<file path="src/rtl/gnrc_therm2bin_stream.sv">
// Streaming thermometer-to-binary converter, one output register per beat with
// valid/ready flow control, per-channel illegal-code flags and a saturating error counter.
module gnrc_therm2bin_stream #(
  parameter int N    = 7,
  parameter int C    = 1,
  parameter int MODE = 0,
  parameter int CW   = 16,
  localparam int M   = $clog2(N + 1) + ((N == 1) ? 1 : 0)
) (
  input  logic             clk_i,
  input  logic             rst_i,
  input  logic             clr_i,
  input  logic             in_valid_i,
  output logic             in_ready_o,
  input  logic [C*N-1:0]   therm_i,
  output logic             out_valid_o,
  input  logic             out_ready_i,
  output logic [C*M-1:0]   bin_o,
  output logic [C-1:0]     err_o,
  output logic [CW-1:0]    err_cnt_o
);

  // Index of the lowest zero bit; N when the code is all ones.
  function automatic logic [M-1:0] first_zero(input logic [N-1:0] t);
    logic [M-1:0] idx;
    idx = M'(N);
    for (int i = N - 1; i >= 0; i--) begin
      if (!t[i]) idx = M'(i);
    end
    return idx;
  endfunction

  function automatic logic [M-1:0] ones_count(input logic [N-1:0] t);
    logic [M-1:0] s;
    s = '0;
    for (int i = 0; i < N; i++) begin
      s = s + M'(t[i]);
    end
    return s;
  endfunction

  // A legal code is a run of ones from the LSB, so adding one clears every set bit.
  function automatic logic is_illegal(input logic [N-1:0] t);
    return (t & (t + N'(1))) != '0;
  endfunction

  function automatic logic [CW-1:0] sat_inc(input logic [CW-1:0] v);
    return (&v) ? v : v + CW'(1);
  endfunction

  logic             out_valid_q, out_valid_d;
  logic [C*M-1:0]   bin_q, bin_d;
  logic [C-1:0]     err_q, err_d;
  logic [CW-1:0]    err_cnt_q, err_cnt_d;
  logic [C*M-1:0]   bin_new;
  logic [C-1:0]     err_new;
  logic             accept;

  always_comb begin
    bin_new = '0;
    err_new = '0;
    for (int k = 0; k < C; k++) begin
      if (MODE == 0) bin_new[k*M +: M] = first_zero(therm_i[k*N +: N]);
      else           bin_new[k*M +: M] = ones_count(therm_i[k*N +: N]);
      err_new[k] = is_illegal(therm_i[k*N +: N]);
    end
  end

  assign in_ready_o = !out_valid_q || out_ready_i;
  assign accept     = in_valid_i && in_ready_o;

  always_comb begin
    out_valid_d = out_valid_q;
    bin_d       = bin_q;
    err_d       = err_q;
    err_cnt_d   = err_cnt_q;
    if (accept) begin
      out_valid_d = 1'b1;
      bin_d       = bin_new;
      err_d       = err_new;
    end else if (out_valid_q && out_ready_i) begin
      out_valid_d = 1'b0;
    end
    // Clear wins over a same-cycle errored beat.
    if (clr_i) begin
      err_cnt_d = '0;
    end else if (accept && (|err_new)) begin
      err_cnt_d = sat_inc(err_cnt_q);
    end
  end

  always_ff @(posedge clk_i or posedge rst_i) begin
    if (rst_i) begin
      out_valid_q <= 1'b0;
      bin_q       <= '0;
      err_q       <= '0;
      err_cnt_q   <= '0;
    end else begin
      out_valid_q <= out_valid_d;
      bin_q       <= bin_d;
      err_q       <= err_d;
      err_cnt_q   <= err_cnt_d;
    end
  end

  assign out_valid_o = out_valid_q;
  assign bin_o       = bin_q;
  assign err_o       = err_q;
  assign err_cnt_o   = err_cnt_q;

endmodule

</file>
<file path="config.mk">
export PLATFORM = asap7
export DESIGN_NAME = gnrc_therm2bin_stream
export DESIGN_NICKNAME = d
export VERILOG_FILES = /design/src/rtl/gnrc_therm2bin_stream.sv
export SDC_FILE = /design/constraint.sdc
export NUM_CORES = 1
export LEC_CHECK = 0
export BUFFER_PORTS_ARGS = -buffer_cell BUFx2_ASAP7_75t_R
export CAP_MARGIN = 20
export CORE_MARGIN = 0.5
export CORE_UTILIZATION = 38
export CORNER = TC
export CTS_BUF_LIST = BUFx8_ASAP7_75t_R
export CTS_CLUSTER_SIZE = 25
export DETAILED_ROUTE_END_ITERATION = 8
export PLACE_DENSITY_LB_ADDON = 0.08
export REMOVE_ABC_BUFFERS = 1
export SLEW_MARGIN = 15
export SYNTH_ARGS = -nofsm -noshare
export SYNTH_HDL_FRONTEND = slang
export SYNTH_SLANG_ARGS = --single-unit
</file>
<file path="constraint.sdc">
# times in ps, capacitances in fF
create_clock -name clk_i -period 386 [get_ports clk_i]
set_input_delay 19.3 -clock clk_i [delete_from_list [all_inputs] [get_ports clk_i]]
set_output_delay 19.3 -clock clk_i [all_outputs]
set_load 2 [all_outputs]
</file>
==> results.txt, run 1 <==
The run finished with clean final reports. The transition at the pin with the smallest max-transition slack came out at 188 ps. The average instance area after synthesis works out to 0.134 µm². In this run the most critical hold path is launched from out_ready_i. The pre-antenna-repair detailed-routing pass consisted of 3 iterations. For the relative max-transition margin, the log shows 41.4%. The cell area after technology mapping is 20.3 µm². For this block, the routed nets add up to 400 µm of wire.

The main flop type after synthesis is DFFASRHQNx1. The die is 8.32 µm wide. The worst setup skew after layout was 1.96 ps; the mean number of vias per cell was 5.90. The clock network accounts for 42.6% of the total power. The initial utilization of the core area, before any placement, comes to 40.0%. Across all register-to-register paths, the minimum setup slack is 49 ps. The run gives 256 as the final standard cell count with taps included and fillers excluded. Setup repair after global routing left no endpoint under its margin. The later pin in the worst-skew pair is clocked with a latency of 45 ps.

Required time of the critical path: 414 ps. The logs give 21 for the clock sink total and 50.8 µm² for the core footprint. The wire length of the first global-routing pass is 649 µm, and the post-route DRC violation count is 0.

The run gives 20.6% as the relative contribution of combinational cells to total power. The number of antenna diodes in the final layout is 0. The detailed router placed 1510 vias in this run.

The area growth from synthesis to layout is 24.2%. In this run, CTS created clock tree buffers numbering 3. The clock input transition at the sequential cells of the worst setup and hold paths works out to 17 ps. The tools report the critical path capture point type as a flip-flop.

The number of failing hold endpoints at the final stage was 0. The floorplan step defined a die boundary enclosing 69.2 µm². The most common cell in the synthesized netlist is INVx1. No sink is reached through more buffers than the 2 on the longest clock path. Before CTS, the worst setup slack after placement is 52.4 ps. The worst hold path terminates at out_valid_o. Based on the critical path, the design can be clocked at up to 2960 MHz. TritonCTS built the clock tree.

Number of cell rows: 26. The sum of internal, switching and leakage power is 0.116 mW. After layout, the worst path uses 87.4% of the clock period.

In this run the power spent charging and discharging nets is 0.0378 mW. The total instance count after detailed placement is 250. The proportion of register bits with asynchronous set or reset after synthesis came out at 100%. The half-perimeter wire length after placement was 294 µm; the core occupancy in the finished layout was 49.7%. The flip-flop and latch count after synthesis was 21. After synthesis, the cell types taking the most area are DFFASRHQNx1 (39%), AO31x2 (9.2%), INVx1 (6.9%).

The top-level port count was 34. For the global-route usage over all layers, the log shows 7.41%. The run gives 48.6 ps as the final critical-path setup slack.

The netlist uses 25 different library cells. STA classifies the critical path startpoint as a flip-flop. In the synthesized netlist, the cells that appear most often are INVx1 (32), DFFASRHQNx1 (21), AO21x1 (11). The area share of the largest cell type after synthesis was 39.1%; the H-tree depth reported by CTS was 1.

From bottom edge to top edge, the die measures 8.32 µm. The run gives 0 as the final-report setup violation count. The detailed router finished its first iteration with 54 violations.

The run gives 3.88 ps as the final-layout worst hold slack. Internal power comes to 0.0778 mW. The count of max-cap constraint violations is 0. The post-layout instance area is 25.3 µm². Worst reg-to-reg path cell count: 5. The net count of the finished layout is 217. The worst hold path passes through 3 cells.

The post-route netlist has 31.9% of its cells at a drive strength greater than 1. The leakage power was 17.5 nW. Entering global routing, the biggest net connects 22 pins. For the sequential-to-total area share from yosys stat, the log shows 39.1%. The logs give 1 for the total of warnings raised by yosys and 1494 for the number of global-route vias before repair. For the final weighted congestion in routability-driven placement, the log shows 0.537. The tightest min-delay check is of the in -> reg type. For the instance count of the mapped netlist, the log shows 152.

The switching power share of the total is 32.7%, and the arrival time at the worst endpoint is 366 ps. The startpoint identified for the worst register-to-register timing path is err_cnt_o[1]. The share of total power in sequential cells is 36.8%. The setup TNS was 0 ps; the number of routed nets with antenna violations was 0. CTS placed an instance of BUFx8 at the clock tree root.

The tools report the number of pins exceeding their max-slew limit in the final report as 0. VDD sags by at most 0.00155 V. In this run the critical register-to-register path is captured at err_cnt_o[13]. The critical path is of the reg -> reg type. The average wire length per cell after detail routing is 1.56 µm, and the maximum fanout along the worst path is 11. The total power divided by cell area is 4580 mW/mm².

Post-place instance area: 24.5 µm². Counting I/O delays and the setup requirement, the final critical path takes 337 ps. The total overflow reported by the global router was 0; the number of I/O port buffers was 33.

The largest total area in the synthesized netlist belongs to DFFASRHQNx1.
[sequential cells by signal (all words and copies together), names as in the netlist]
name         flops
err_o            1
bin_o            3
err_cnt_o       16
out_valid_o      1
[power by group through the flow]
| stage | Clock, mW | Sequential, mW | Combinational, mW |
|---|---|---|---|
| 6_report | 0.0492 | 0.0426 | 0.0238 |
| 5_1_grt | 0.0516 | 0.0427 | 0.0252 |
| 4_1_cts | 0.0500 | 0.0426 | 0.0239 |
| 3_5_place_dp | 0 | 0.0436 | 0.0235 |
| 3_3_place_gp | 0 | 0.0436 | 0.0232 |
| 2_1_floorplan | 0 | 0.0438 | 0.0151 |
[cells in the final DEF, fill, tap and decap left out]
master and n:
NAND2x1 4, AND2x2 2, AOI21x1 5, NOR2x1 10, INVx1 32, BUFx2 35, OR2x2 4, OA21x2 5
BUFx3 1, AO21x1 11, INVx2 1, OR5x1 2, AND3x2 1, OAI21x1 2, BUFx8 3, OR3x1 10
AND5x1 5, TIEHIx1 21, AO31x2 8, OA222x2 1, AND4x1 1, DFFASRHQNx1 21, AND3x1 7, OR2x6 1
OR4x1 8, OA31x2 3
[per-layer routing]
metal / wire (µm) / share of wire [%] / vias to the layer above / track usage (%)
M1: - / - / 603 / -
M2: 159 / 40 / 825 / 16.1
M3: 208 / 52 / 61 / 15.6
M4: 18 / 4.5 / 21 / 1.47
M5: 14 / 3.5 / 0 / 2.62
M6: 0 / 0 / 0 / 0
M7: 0 / 0 / - / 0
[cell families after synthesis]
group	share of synthesized area [%]
DFF	39.1
buffers and inverters	10.3
and+or+nand+nor	25.8
AOI/OAI and AO/OA	24.5
other	0.215
[worst max-delay path by stage]
stage	from	cells after the start	slack, ps	endpoint
floorplan	err_cnt_o[0]	5	74	err_cnt_o[12]
global placement	err_cnt_o[2]	5	58	err_cnt_o[9]
detailed placement	err_cnt_o[2]	5	52	err_cnt_o[9]
CTS	err_cnt_o[2]	5	50	err_cnt_o[13]
global route	err_cnt_o[1]	5	37	err_cnt_o[13]
finish	err_cnt_o[1]	5	49	err_cnt_o[13]
[worst max-delay path, cell delays in order, from the launching register on]
cell	delay, ps
DFFASRHQNx1	78
OR4x1	54
OR4x1	64
NOR2x1	55
OA31x2	48
OA21x2	21
[cell type report]
class | instances | area (µm²)
clock buffers | 3 | 0.525
clock inverters | 1 | 0.0583
fillers | 273 | 25.5
inverters | 32 | 1.40
multi-input cells | 90 | 10.2
flip-flops and latches | 21 | 7.96
well taps | 52 | 1.52
tie cells | 21 | 0.919
repair buffers | 36 | 2.64
[what timing repair did]
action | 4_1_cts | 5_1_grt
hold endpoints to repair | 2 | 0
endpoints found under the setup margin | 0 | 0
gates resized for setup | 0 | 0
hold buffers | 2 | 0
setup buffers | 0 | 0
Power figures use the tool's default switching activity.
==> inputs of run 2 (changes only) <==
==> constraint.sdc (replaced) <==
# times in ps, capacitances in fF
create_clock -name clk_i -period 386 [get_ports clk_i]
set_input_delay 0 -clock clk_i [delete_from_list [all_inputs] [get_ports clk_i]]
set_output_delay 0 -clock clk_i [all_outputs]
set_load 2 [all_outputs]
==> run 2 against run 1 <==
Against the previous run: worst hold slack worse by 2.4 ps; cell count grew 2.3%; via count up 2.1%; combinational power grew 5%; count of clock-buffer cells in the layout did not move; first-iteration DRC count is 7.4% lower; total power up 0.83%; global-route usage up 0.12 points; sequential power about the same; maximum frequency is 0.27% higher; worst setup slack improved by 0.90 ps; critical endpoint unchanged.
==> results.txt, run 2 (synthesis gave the netlist of run 1 again) <==
The die height is 8.32 µm (unchanged), and the largest net degree at the start of global routing is 22 (unchanged). The run gives 7.53% (+0.12 points) as the global-route usage over all layers. The relative max-transition margin was 41.4% (about the same).

The worst setup path is of the reg -> reg kind. The area enclosed by the die boundary was 69.2 µm² (unchanged). The root buffer cell chosen for the clock tree is BUFx8. The post-CTS setup repair buffer count came out at 0 (unchanged).

The most frequent standard cell in the layout excluding fill and tap cells is BUFx2. The total number of vias was 1542 (+2.1%); the final net count was 223 (+2.8%). The clock input transition at the sequential cells of the worst setup and hold paths works out to 17 ps (about the same). The maximum fanout along the worst path works out to 11 (unchanged). The logs give 45 ps (about the same) for the clock latency of the later-clocked register in the worst-skew pair and 0 (unchanged) for the number of cells upsized or downsized after cts. The period utilization came out at 87.2% (-0.23 points).

Ratio of cells with drive above 1 in the final layout: 33.8% (+1.9 points). The post-route DRC violation count was 0 (unchanged); the largest incremental delay on the critical path was 78 ps (about the same). The count of max-cap constraint violations came out at 0 (unchanged).

The top cell types in the final layout, fill and taps aside, are BUFx2 (41), INVx1 (32), DFFASRHQNx1 (21), TIEHIx1 (21), AO21x1 (11). The number of routed nets with antenna violations is 0 (unchanged), and the number of buffers on the longest clock path is 2 (unchanged). The number of failing hold endpoints at the final stage was 0 (unchanged).

The flip-flop count of the largest register after layout was 16 (unchanged); the transition at the pin with the smallest max-transition slack was 187 ps (-0.0303 ps). For the arrival time at the worst endpoint, the log shows 365 ps (about the same). The beginning of the worst hold path is out_ready_i. TritonCTS built the clock tree. The tools report the number of hold-repair buffers added at the cts stage as 8 (+6). Number of I/O port buffers: 33 (unchanged). The core footprint is 50.8 µm² (unchanged), and the area added between synthesis and finish is 26.3%.

The run gives 34 (unchanged) as the top-level port count. The origin of the critical flop-to-flop path was err_cnt_o[1]. The tools report the number of cell rows as 26 (unchanged). The signal on the critical path passes through OR4x1, OR4x1, NOR2x1, OA31x2, OA21x2. STA classifies the critical path startpoint as a flip-flop. The clock period minus worst slack is 337 ps (-0.897 ps). Tracing the worst setup path back leads to its startpoint at err_cnt_o[1]. The initial standard-cell utilization of the core was 40.0% (unchanged); the mean number of vias per cell was 5.89 (-0.22%). The number of pins exceeding their max-slew limit in the final report was 0 (unchanged); the floorplan die width was 8.32 µm (unchanged).

The tools report the clock sink total as 21 (unchanged). The first-pass detailed-route iteration total is 3 (unchanged). The min-delay analysis places its worst path in the category in -> reg. The required time of the critical path came out at 414 ps (about the same). For the wire length of the first global-routing pass, the log shows 658 µm (+1.4%). The tools report the number of diodes added for antenna fixing as 0 (unchanged).

Average wire length per cell after detail routing: 1.55 µm (-0.58%). The run gives 0 (unchanged) as the total overflow reported by the global router. The critical path's most frequent cell was OR4x1.

Number of DRC violations after detailed-routing iteration 0: 50 (-7.4%). The final weighted congestion in routability-driven placement was 0.537 (unchanged). The number of global-route vias before repair was 1507 (+0.87%). The achievable frequency came out at 2970 MHz (+0.27%).

The tools report the setup TNS as 0 ps (unchanged). The tools report the H-tree depth reported by CTS as 1 (unchanged). The total power divided by cell area came out at 4540 mW/mm² (-0.89%). The tools report the final-report setup violation count as 0 (unchanged). The worst setup skew after layout is 2.06 ps (+0.0982 ps). The clock buffer count from CTS was 3 (unchanged). The number of filler instances in the final layout is 271 (-0.73%). The run finished with clean final reports. Setup repair after global routing left no endpoint under its margin. The tools report the worst IR drop on VDD as 0.00155 V (+0.29%). STA classifies the critical path endpoint as a flip-flop. The logs give 17.9 nW (+2.4%) for the leakage power and 407 µm (+1.8%) for the overall routed net length. The half-perimeter wire length after placement was 294 µm (unchanged). The tools report the final-layout worst hold slack as 1.51 ps (-2.38 ps). The worst-path cell with the longest stage delay is DFFASRHQNx1.
## run 2: cell count changes in the layout (fill, tap and decap cells not counted), sizes merged
| cell | change |
|---|---|
| BUF | +6 |
## run 2: per-stage QoR
stage	area (µm²)	std cells	power [mW]	util [%]	setup WS, ps
final	25.7	262	0.117	50.6	49.5
after global routing	25.7	262	0.121	50.6	36.9
after CTS	25.7	262	0.118	50.6	49.7
after detailed placement	24.5	250	0.0671	48.3	52.4
after global placement	24.5	250	0.0668	48.3	57.9
after floorplan	20.5	164	0.0589	-	74.2
## run 2: path summary, 6_finish.rpt
path	to	slack (ps)	depth (start not counted)
worst max register to register	err_cnt_o[13]	49	5
worst max-delay path	err_cnt_o[13]	49	5
min in group asynchronous	err_cnt_o[3]	13	3
max in group asynchronous	err_cnt_o[13]	337	3
worst min register to register	err_cnt_o[15]	61	1
worst min-delay path	out_valid_o	2	4
## run 2: layout make-up
cell class                 count  area, µm²  area share [%]
tap                           52       1.52            5.90
inverter                      32       1.40            5.45
tie                           21      0.919            3.58
sequential                    21       7.96            31.0
multi-input combinational     90       10.2            39.8
clock buffer                   3      0.525            2.04
timing repair buffer          42       3.08            12.0
clock inverter                 1     0.0583           0.227
## run 2: report_power, final
part / internal (mW) / switching (mW)
registers: 0.0415 / 0.00108
clock network: 0.0272 / 0.0219
logic: 0.00988 / 0.0150
## run 2: critical path: cells and delay by family, from the launching register on
kind / cells / cell delay (ps)
compound gates: 2 / 69
simple gates: 3 / 172
flops: 1 / 78
## run 2: metal layers
layer / GRT usage, % / wire (µm)
M7: 0 / 0
M6: 0 / 0
M5: 2.62 / 14
M4: 1.53 / 20
M3: 15.9 / 211
M2: 16.4 / 161
